`config.mk`:
```
export PLATFORM = asap7
export DESIGN_NAME = regfile_wr_arbiter
export DESIGN_NICKNAME = d
export VERILOG_FILES = /design/src/rtl/regfile_pkg.sv /design/src/rtl/regfile_wr_arbiter_rr_arbiter.sv /design/src/rtl/regfile_wr_arbiter.sv
export SDC_FILE = /design/constraint.sdc
export NUM_CORES = 1
export LEC_CHECK = 0
export BUFFER_PORTS_ARGS = -buffer_cell BUFx2_ASAP7_75t_R
export CAP_MARGIN = 20
export CORE_MARGIN = 1
export CORE_UTILIZATION = 50
export CORNER = TC
export CTS_CLUSTER_DIAMETER = 15
export CTS_CLUSTER_SIZE = 8
export DETAILED_ROUTE_END_ITERATION = 10
export GPL_ROUTABILITY_DRIVEN = 0
export PLACE_DENSITY = 0.91
export REMOVE_ABC_BUFFERS = 1
export SYNTH_ARGS = -nofsm -noshare
export SYNTH_HDL_FRONTEND = slang
export SYNTH_SLANG_ARGS = --single-unit
```
`constraint.sdc`:
```
# times in ps, capacitances in fF
create_clock -name Clk -period 910 [get_ports Clk]
set_input_delay 136.5 -clock Clk [delete_from_list [all_inputs] [get_ports Clk]]
set_output_delay 136.5 -clock Clk [all_outputs]
set_load 3 [all_outputs]
```
`src/rtl/regfile_pkg.sv`:
```
// regfile_pkg
//   Constants and types shared by the register-file write arbiter and its
//   sub-blocks.
//     REG_AW / REG_DW / NREGS : default address width, data width and
//                               register count of the register file
//     REG_G0                  : address of %g0, which always reads as zero
//                               and therefore is never written
//     wr_state_e              : write-port FSM states
package regfile_pkg;

  localparam int REG_AW = 5;
  localparam int REG_DW = 32;
  localparam int NREGS  = 32;
  localparam int REG_G0 = 0;

  typedef enum logic [1:0] {
    ST_IDLE   = 2'd0,
    ST_WRITE  = 2'd1,
    ST_LOCKED = 2'd2
  } wr_state_e;

endpackage

```
`src/rtl/regfile_wr_arbiter_rr_arbiter.sv`:
```
// rr_arbiter
//   Combinational round-robin priority picker. The request vector is rotated
//   so that position ptr_i lands on bit 0, the lowest set bit is chosen, and
//   the one-hot result is rotated back to the original requester positions.
//   Ports:
//     req_i  [NREQ]  request vector
//     ptr_i  [PW]    requester that currently has highest priority (< NREQ)
//     gnt_o  [NREQ]  one-hot winner, all zeros when no request is set
module rr_arbiter
  import regfile_pkg::*;
#(
  parameter int NREQ = 4,
  parameter int PW   = (NREQ > 1) ? $clog2(NREQ) : 1
) (
  input  logic [NREQ-1:0] req_i,
  input  logic [PW-1:0]   ptr_i,
  output logic [NREQ-1:0] gnt_o
);

  logic [NREQ-1:0] rot_req;
  logic [NREQ-1:0] rot_gnt;
  logic [PW-1:0]   fwd_idx;
  logic [PW-1:0]   back_idx;
  logic            found;

  // Rotate requests so the highest-priority requester sits at bit 0.
  always_comb begin
    rot_req = '0;
    fwd_idx = '0;
    for (int j = 0; j < NREQ; j++) begin
      fwd_idx    = PW'((j + int'(ptr_i)) % NREQ);
      rot_req[j] = req_i[fwd_idx];
    end
  end

  // Fixed priority on the rotated vector: lowest set bit wins.
  always_comb begin
    rot_gnt = '0;
    found   = 1'b0;
    for (int j = 0; j < NREQ; j++) begin
      if (rot_req[j] && !found) begin
        rot_gnt[j] = 1'b1;
        found      = 1'b1;
      end
    end
  end

  // Undo the rotation so the grant bit lines up with its requester.
  always_comb begin
    gnt_o    = '0;
    back_idx = '0;
    for (int j = 0; j < NREQ; j++) begin
      back_idx        = PW'((j + int'(ptr_i)) % NREQ);
      gnt_o[back_idx] = rot_gnt[j];
    end
  end

endmodule

```
`src/rtl/regfile_wr_arbiter.sv`:
```
// regfile_wr_arbiter
//   Shares the single register-file write port among NREQ requesters using a
//   round-robin arbiter with a registered grant. One write retires per clock:
//   the edge after a winner is chosen drives its grant pulse, its data on the
//   shared write bus, and a one-hot active-low load enable for the target
//   register cell.
//
//   Optional feature macro: REGFILE_WR_LOCK_EN
//     When defined, a lock input lets the current grantee keep the port for
//     consecutive writes (multi-register trap saves) via the LOCKED state.
//     When undefined there is no lock port and arbitration is pure
//     round-robin.
//
//   Ports:
//     Clk      in   1         clock, rising edge
//     Clr      in   1         asynchronous active-low reset
//     req      in   NREQ      level write request per requester
//     addr     in   NREQ*AW   target register per requester, slice i*AW +: AW
//     wdata    in   NREQ*DW   write data per requester, slice i*DW +: DW
//     lock     in   NREQ      (REGFILE_WR_LOCK_EN only) keep port for grantee
//     gnt      out  NREQ      registered one-hot grant pulse
//     loadE    out  NREGS     registered one-hot active-low load enables
//     wr_data  out  DW        registered write data to all register cells
//     busy     out  1         a load enable is active or the port is locked
module regfile_wr_arbiter #(
  parameter int NREQ  = 4,
  parameter int NREGS = regfile_pkg::NREGS,
  parameter int AW    = regfile_pkg::REG_AW,
  parameter int DW    = regfile_pkg::REG_DW
) (
  input  logic               Clk,
  input  logic               Clr,
  input  logic [NREQ-1:0]    req,
  input  logic [NREQ*AW-1:0] addr,
  input  logic [NREQ*DW-1:0] wdata,
`ifdef REGFILE_WR_LOCK_EN
  input  logic [NREQ-1:0]    lock,
`endif
  output logic [NREQ-1:0]    gnt,
  output logic [NREGS-1:0]   loadE,
  output logic [DW-1:0]      wr_data,
  output logic               busy
);

  import regfile_pkg::*;

  localparam int PW = (NREQ > 1) ? $clog2(NREQ) : 1;

  wr_state_e        state_q,   state_d;
  logic [PW-1:0]    rr_ptr_q,  rr_ptr_d;
  logic [NREQ-1:0]  gnt_q,     gnt_d;
  logic [NREGS-1:0] loadE_q,   loadE_d;
  logic [DW-1:0]    wr_data_q, wr_data_d;
  logic             busy_q,    busy_d;

  logic [NREQ-1:0]  arb_req;
  logic [NREQ-1:0]  arb_win;
  logic [NREQ-1:0]  sel;
  logic             hold;
  logic             win_any;
  logic [PW-1:0]    win_idx;
  logic [AW-1:0]    win_addr;
  logic [DW-1:0]    win_data;

  // A requester sees its grant one cycle after the edge that issued it, so
  // its req is still high during that cycle. Masking the current grantee
  // keeps that stale request from being accepted as a second write.
  assign arb_req = (state_q == ST_IDLE) ? req : (req & ~gnt_q);

  rr_arbiter #(
    .NREQ (NREQ),
    .PW   (PW)
  ) u_rr_arbiter (
    .req_i (arb_req),
    .ptr_i (rr_ptr_q),
    .gnt_o (arb_win)
  );

`ifdef REGFILE_WR_LOCK_EN
  // The grantee keeps the port while it holds both lock and req; the
  // round-robin choice is ignored for that cycle.
  assign hold = (state_q != ST_IDLE) && (|(gnt_q & lock & req));
`else
  assign hold = 1'b0;
`endif

  assign sel     = hold ? gnt_q : arb_win;
  assign win_any = |sel;

  // Steer the winner's index, address and data onto the shared path.
  always_comb begin
    win_idx  = '0;
    win_addr = '0;
    win_data = '0;
    for (int i = 0; i < NREQ; i++) begin
      if (sel[i]) begin
        win_idx  = PW'(i);
        win_addr = addr[i*AW +: AW];
        win_data = wdata[i*DW +: DW];
      end
    end
  end

  // Next-state and registered outputs.
  always_comb begin
    state_d   = ST_IDLE;
    rr_ptr_d  = rr_ptr_q;
    gnt_d     = sel;
    loadE_d   = '1;
    wr_data_d = wr_data_q;

    if (win_any) begin
      wr_data_d = win_data;

      // %g0 and addresses beyond the file are granted but not written.
      if ((int'(win_addr) != REG_G0) && (int'(win_addr) < NREGS)) begin
        loadE_d[win_addr] = 1'b0;
      end

      if (hold) begin
        // Pointer already sits past the locked requester; leave it there.
        state_d = ST_LOCKED;
      end else begin
        state_d  = ST_WRITE;
        rr_ptr_d = (win_idx == PW'(NREQ - 1)) ? '0 : win_idx + 1'b1;
      end
    end

    busy_d = (~&loadE_d) | (state_d == ST_LOCKED);
  end

  always_ff @(posedge Clk or negedge Clr) begin
    if (!Clr) begin
      state_q   <= ST_IDLE;
      rr_ptr_q  <= '0;
      gnt_q     <= '0;
      loadE_q   <= '1;
      wr_data_q <= '0;
      busy_q    <= 1'b0;
    end else begin
      state_q   <= state_d;
      rr_ptr_q  <= rr_ptr_d;
      gnt_q     <= gnt_d;
      loadE_q   <= loadE_d;
      wr_data_q <= wr_data_d;
      busy_q    <= busy_d;
    end
  end

  assign gnt     = gnt_q;
  assign loadE   = loadE_q;
  assign wr_data = wr_data_q;
  assign busy    = busy_q;

endmodule

```
==> flow_metrics.py, run 1 <==
metrics = {
    "setup_path": {
        "regToRegSetupSlack_ps": 424,
        "crit_chain": "OA21x2 > OA21x2 > AOI211x1 > AO22x1 > AOI221x1 > OR5x1",
        "r2r_start": "state_q[0]",
        "reg2reg_depth": 6,
        "critPathRequiredTime_ps": 967,
        "arrival_ps": 544,
        "cp_max_fo": 38,
        "end_kind": "flip-flop",
        "max_stage_delay_ps": 89,
        "crit_type": "flip-flop to flip-flop",
        "path_buf_inv": 0,
        "reg2reg_to": "loadE[5]",
        "worst_path_most_repeated_cell": "OA21x2",
        "crit_family": "compound AO/OA/AOI/OAI gates",
        "startpoint_type": "flip-flop",
        "cp_slowest_cell": "DFFASRHQNx1",
    },
    "grt": {
        "grt_pass1_vias": 5025,
        "grt_pass1_wl_um": 2380,
        "grt_use_total_pct": 11.3,
        "grt_max_degree": 67,
        "grt_overflow_total": 0,
    },
    "pwr": {
        "switching_share_pct": 42.9,
        "p_int_uw": 279,
        "p_leak_uw": 0.0513,
        "powerDensity_nw_per_um2": 6370,
        "power_uw": 488,
        "peakVddDrop_mv": 2.87,
        "comb_power_share_pct": 56.1,
        "switchingPower_uw": 210,
        "seqPwrFrac_pct": 32.6,
        "power_frac_clock_pct": 11.4,
    },
    "die": {
        "core_um2": 111,
        "die_h_um": 12.6,
        "pin_count": 223,
        "initial_core_util_pct": 50.8,
        "dieArea_um2": 160,
        "die_w_um": 12.6,
        "std_cell_rows": 39,
    },
    "outcome": {
        "status": "finished clean",
    },
    "clocking": {
        "h-tree-depth": 3,
        "postCtsSetupBuffers": 0,
        "tritoncts": "done",
        "postCtsHoldBufs": 0,
        "cts_resized": 0,
        "insertion_delay_ps": 62,
        "cts_made_buffers": 9,
        "clockBufferDepth": 2,
        "clk_transition_reported_paths_ps": 36,
        "cts.sinks": 71,
        "clockRootBuffer": "BUFx2",
    },
    "sta": {
        "fmax_ghz": 2.06,
        "fin_tns_setup_ps": 0,
        "rsz0062_at_grt": "no",
        "fin_crit_sh_pct": 53.5,
        "setup_viol": 0,
        "final_max_slew_viol_count": 0,
        "period_needed_ps": 486,
        "worstMarginPinSlew_ps": 220,
        "slew_headroom_pct": 31.1,
        "finClkSkew_ps": 5.64,
        "final_hold_viol_count": 0,
    },
    "place": {
        "dp_cells": 718,
        "postPlaceCellArea_um2": 75.3,
        "dp_hpwl_um": 1140,
        "portBuffers": 221,
    },
    "yosys": {
        "synth_cells": 383,
        "synth_top_area_share_pct": 47.6,
        "yosys_warnings": 1,
        "synth.area.top_cells": "DFFASRHQNx1 (48%), AO221x1 (9.5%), AO32x1 (7.0%)",
        "syn_avg_cell_area_um2": 0.148,
        "synthArstFlopShare_pct": 100,
        "synth_area_um2": 56.6,
        "yosys.area.top_type": "DFFASRHQNx1",
        "synth-main-ff-cell": "DFFASRHQNx1",
        "ys_types": 22,
        "synth_seq_cells": 71,
        "yosysSeqAreaShare_pct": 47.6,
    },
    "job": {
        "cap_violations": 0,
    },
    "cells_and_area": {
        "drive_gt1_share_pct": 43.1,
        "syn_to_final_growth_pct": 35.6,
        "nets": 805,
        "fin_area_um2": 76.7,
        "fin_cells": 733,
        "layout_commonest_cell": "BUFx2",
        "most-common-layout-cells": "BUFx2 (231), TIEHIx1 (72), INVx1 (71), DFFASRHQNx1 (71), OA21x2 (38)",
        "antenna_cells": 0,
    },
    "drt": {
        "dr.pass1.iters": 5,
        "ant_nets": 0,
        "wl_per_cell_um": 2.07,
        "drc": 0,
        "num_vias": 5309,
        "drt_wl_total_um": 1520,
        "drt-vias-per-instance": 7.24,
        "drt_iter0_markers": 210,
    },
    "min_path": {
        "holdPathStages": 2,
        "min_from": "wr_data[12]",
        "hold_class": "flip-flop to flip-flop",
        "min_to": "wr_data[12]",
    },
}
[layer usage]
| layer | wire length (um) | vias up | global-route usage (%) |
|---|---|---|---|
| M3 | 720 | 594 | 21.8 |
| M4 | 216 | 170 | 4.64 |
| M1 | - | 1897 | - |
| M6 | 0 | 0 | 0 |
| M2 | 437 | 2648 | 23.2 |
| M7 | 0 | - | 0 |
| M5 | 140 | 0 | 6.19 |
[synthesized netlist by cell type (5+ instances only)]
cell and count:
BUFx2 31, OA21x2 38, NAND2x1 32, DFFASRHQNx1 71, AO221x1 37, AO32x1 34
OR5x1 32, AO22x1 6, AOI221x1 5, INVx1 71, AO21x1 6
[registers in the layout, summed over array words and instances (netlist names)]
| register | cells |
|---|---|
| busy | 1 |
| gnt | 4 |
| loadE | 31 |
| rr_ptr_q | 2 |
| state_q | 1 |
| wr_data | 32 |
[worst max-delay path by stage]
stage	startpoint	endpoint	depth (start not counted)
2_1_floorplan	req[0]	loadE[10]	6
3_3_place_gp	req[0]	loadE[24]	7
3_5_place_dp	req[0]	loadE[31]	7
4_1_cts	state_q[0]	loadE[31]	6
5_1_grt	state_q[0]	loadE[31]	6
6_report	state_q[0]	loadE[5]	6
[kinds of logic (layout without fill, tap and decap cells)]
kind of cell / Yosys count / after routing / synth area share (%)
simple gates: 69 / 69 / 12.3
compound gates: 133 / 133 / 29.1
flops: 71 / 71 / 47.6
buf+inv: 109 / 310 / 10.9
other cells: 1 / 72 / 0.0773
[area by class of cell]
type,instances,area (um^2)
fillers,573,34.7
flip-flops and latches,71,26.9
multi-input cells,202,23.5
repair buffers,224,16.4
tie cells,72,3.15
inverters,71,3.11
well taps,78,2.27
clock buffers,13,1.31
clock inverters,2,0.146
[per-stage QoR]
| step | hold slack [ps] | utilization (%) | worst slack (ps) |
|---|---|---|---|
| after floorplan | 69.0 | - | 384 |
| after global placement | 70.0 | 67.5 | 398 |
| after detailed placement | 70.5 | 67.5 | 382 |
| after CTS | 68.3 | 68.9 | 442 |
| after global routing | 69.8 | 68.9 | 412 |
| final | 67.8 | 68.9 | 424 |
[power by group through the flow]
stage	clock (uW)	combinational, uW	sequential, uW
global placement	0	266	162
floorplan	0	200	159
CTS	55.6	272	159
detailed placement	0	271	162
global route	58.7	285	161
finish	55.5	274	159
[worst reg2reg max path, stage delays in order (launching register included)]
cell	delay, ps
DFFASRHQNx1	89
OA21x2	67
OA21x2	64
AOI211x1	74
AO22x1	57
AOI221x1	62
OR5x1	70
No activity file was read; power rests on OpenSTA's default activity.
==> inputs of run 2 (changes only) <==
ABC_AREA = 1   (was default)
PLACE_DENSITY = 0.87   (was 0.91)
clock period = 490 ps   (was 910 ps; I/O delays follow)
==> run 2 against run 1 <==
Flip-flop and latch count stayed put. Worst setup slack worse by 410 ps. Non-clock buffer count is 26 higher. Global-route usage is 1.1 points lower. Cell area is 32% higher. Synthesized cell count is 50% higher. Worst hold slack worse by 30 ps. Sequential share of layout area is 8.6 points lower. First-iteration DRC count is 53% lower. Clock skew is 1.4 ps lower. Critical path type unchanged. Largest cell class is now multi-input combinational cells.
==> flow_metrics.py, run 2 <==
metrics = {
    "cells_and_area": {
        "layout_commonest_cell": "BUFx2",
        "most-common-layout-cells": "BUFx2 (221), NAND2x1 (127), INVx1 (88), NAND2x2 (74), TIEHIx1 (72)",
        "syn_to_final_growth_pct": 30.6,
        "largest_reg_flops": 32,
        "n_fill_cell": 810,
        "nets": 1037,
        "fin_area_um2": 101,
        "drive_gt1_share_pct": 41.7,
        "antenna_cells": 0,
        "utilization_pct": 67.3,
    },
    "die": {
        "die_w_um": 14.5,
        "die_h_um": 14.5,
        "core_um2": 151,
        "std_cell_rows": 45,
        "initial_core_util_pct": 51.5,
        "pin_count": 223,
        "dieArea_um2": 209,
    },
    "yosys": {
        "synthTopCellsByCount": "NAND2x1 (127), INVx1 (88), NAND2x2 (74), DFFASRHQNx1 (71), NOR2x1 (47)",
        "synth_seq_cells": 71,
        "syn_avg_cell_area_um2": 0.135,
        "yosysMostFrequentCell": "NAND2x1",
        "ys_types": 27,
        "synthArstFlopShare_pct": 100,
        "synth_cells": 575,
        "synth.area.top_cells": "DFFASRHQNx1 (35%), NAND2x1 (14%), NAND2x2 (14%)",
        "yosys.area.top_type": "DFFASRHQNx1",
        "yosys_warnings": 1,
        "synth_top_area_share_pct": 34.6,
        "synth-main-ff-cell": "DFFASRHQNx1",
        "synth_area_um2": 77.7,
        "yosysSeqAreaShare_pct": 34.6,
    },
    "sta": {
        "final_max_slew_viol_count": 0,
        "slew_headroom_pct": 54.2,
        "fin_tns_setup_ps": 0,
        "period_needed_ps": 473,
        "rsz0062_at_grt": "no",
        "fin_crit_sh_pct": 96.5,
        "fmax_ghz": 2.11,
        "worstMarginPinSlew_ps": 147,
        "setup_viol": 0,
        "hold_ws_ps": 37.3,
        "finClkSkew_ps": 4.27,
        "final_hold_viol_count": 0,
    },
    "drt": {
        "drc": 0,
        "wl_m3_um": 773,
        "num_vias": 5674,
        "drt_iter0_markers": 98,
        "ant_nets": 0,
        "drt_wl_total_um": 1680,
        "m4_wirelength_um": 282,
        "drt-vias-per-instance": 5.81,
        "wl_per_cell_um": 1.72,
        "wl_m2_um": 517,
        "dr.pass1.iters": 3,
    },
    "clocking": {
        "clk_transition_reported_paths_ps": 22,
        "insertion_delay_ps": 62,
        "clockBufferDepth": 2,
        "tritoncts": "done",
        "cts_made_buffers": 9,
        "cts.sinks": 71,
        "h-tree-depth": 3,
        "clockRootBuffer": "BUFx4",
    },
    "grt": {
        "grt_overflow_total": 0,
        "grt_pass1_wl_um": 2710,
        "grt_pass1_vias": 5624,
        "grt_use_total_pct": 10.1,
        "grt_max_degree": 45,
    },
    "setup_path": {
        "cp_slowest_cell": "DFFASRHQNx1",
        "crit_family": "simple AND/OR/NAND/NOR gates",
        "arrival_ps": 515,
        "max_stage_delay_ps": 83,
        "path_buf_inv": 4,
        "startpoint_type": "flip-flop",
        "crit_type": "flip-flop to flip-flop",
        "crit_chain": "BUFx3 > NAND2x2 > NAND2x1 > AOI21x1 > NOR2x2 > NOR2x2 > BUFx3 > NAND3x1 > AOI21x1 > BUFx3 > NAND2x1 > NAND2x1 > NOR2x1 > BUFx3 > NOR3x2 > NAND2x1",
        "critPathRequiredTime_ps": 533,
        "end_kind": "flip-flop",
        "cp_max_fo": 8,
    },
    "min_path": {
        "hold_class": "input pin to async pin",
    },
    "place": {
        "dp_hpwl_um": 1440,
        "postPlaceCellArea_um2": 98.5,
        "portBuffers": 221,
    },
    "outcome": {
        "status": "finished clean",
    },
    "job": {
        "cap_violations": 0,
    },
}
==> run 2: cell types whose count changed in the layout (fill, tap and decap cells not counted), sizes merged, moves of 21 or more <==
| cell | previous run | this run |
|---|---|---|
| AOI21 | 0 | 21 |
| OA21 | 38 | 0 |
| OR5 | 32 | 0 |
| NAND2 | 32 | 201 |
| INV | 73 | 95 |
| AO32 | 34 | 0 |
| AO22 | 7 | 30 |
| BUF | 237 | 264 |
| NOR2 | 1 | 61 |
| AO221 | 37 | 0 |
| OAI21 | 4 | 25 |
==> run 2: area by class of cell <==
type / instances / area [um^2] / area share, %
well taps: 90 / 2.62 / 2.59
flip-flops and latches: 71 / 26.9 / 26.5
tie cells: 72 / 3.15 / 3.10
multi-input cells: 385 / 43.3 / 42.7
clock inverters: 1 / 0.0875 / 0.0862
repair buffers: 250 / 19.3 / 19.0
inverters: 94 / 4.30 / 4.24
clock buffers: 14 / 1.85 / 1.82
==> run 2: layer usage <==
layer	up-vias	share of wire (%)	track usage, %
M7	-	0	0
M6	0	0	0
M5	0	6.5	4.09
M3	424	46	19.4
M4	103	17	6.66
M2	2833	31	20.0
M1	2314	-	-
==> run 2: final timing paths <==
path | start | to | slack (ps) | depth (start not counted)
max reg2reg | rr_ptr_q[0] | loadE[31] | 17 | 16
max in group asynchronous | Clr | loadE[29] | 326 | 2
max | rr_ptr_q[0] | loadE[31] | 17 | 16
min | Clr | gnt[0] | 37 | 1
min in group Clk | wdata[127] | wr_data[31] | 47 | 4
min reg2reg | wr_data[2] | wr_data[2] | 73 | 3
==> run 2: cells by family after synthesis <==
logic type | after synthesis | share of synthesized area, %
flops | 71 | 34.6
other cells | 1 | 0.0563
compound gates | 79 | 12.5
simple gates | 306 | 43.2
buf+inv | 118 | 9.61
==> run 2: what timing repair did <==
item / CTS / global route
resized for setup: 0 / 6
setup endpoints to repair: 1 / 24
pin swaps: 0 / 1
setup buffers: 3 / 6
hold buffers: 0 / 0
==> run 2: through the flow <==
step | setup slack (ps) | cells
2_1_floorplan | -192 | 622
3_5_place_dp | 6.39 | 953
6_report | 17.1 | 977
4_1_cts | 3.73 | 971
5_1_grt | 1.01 | 977
3_3_place_gp | 11.8 | 953
Power of run 2 is not shown: default switching activity piles up to over one toggle a cycle in this logic, so the estimate is an artifact.
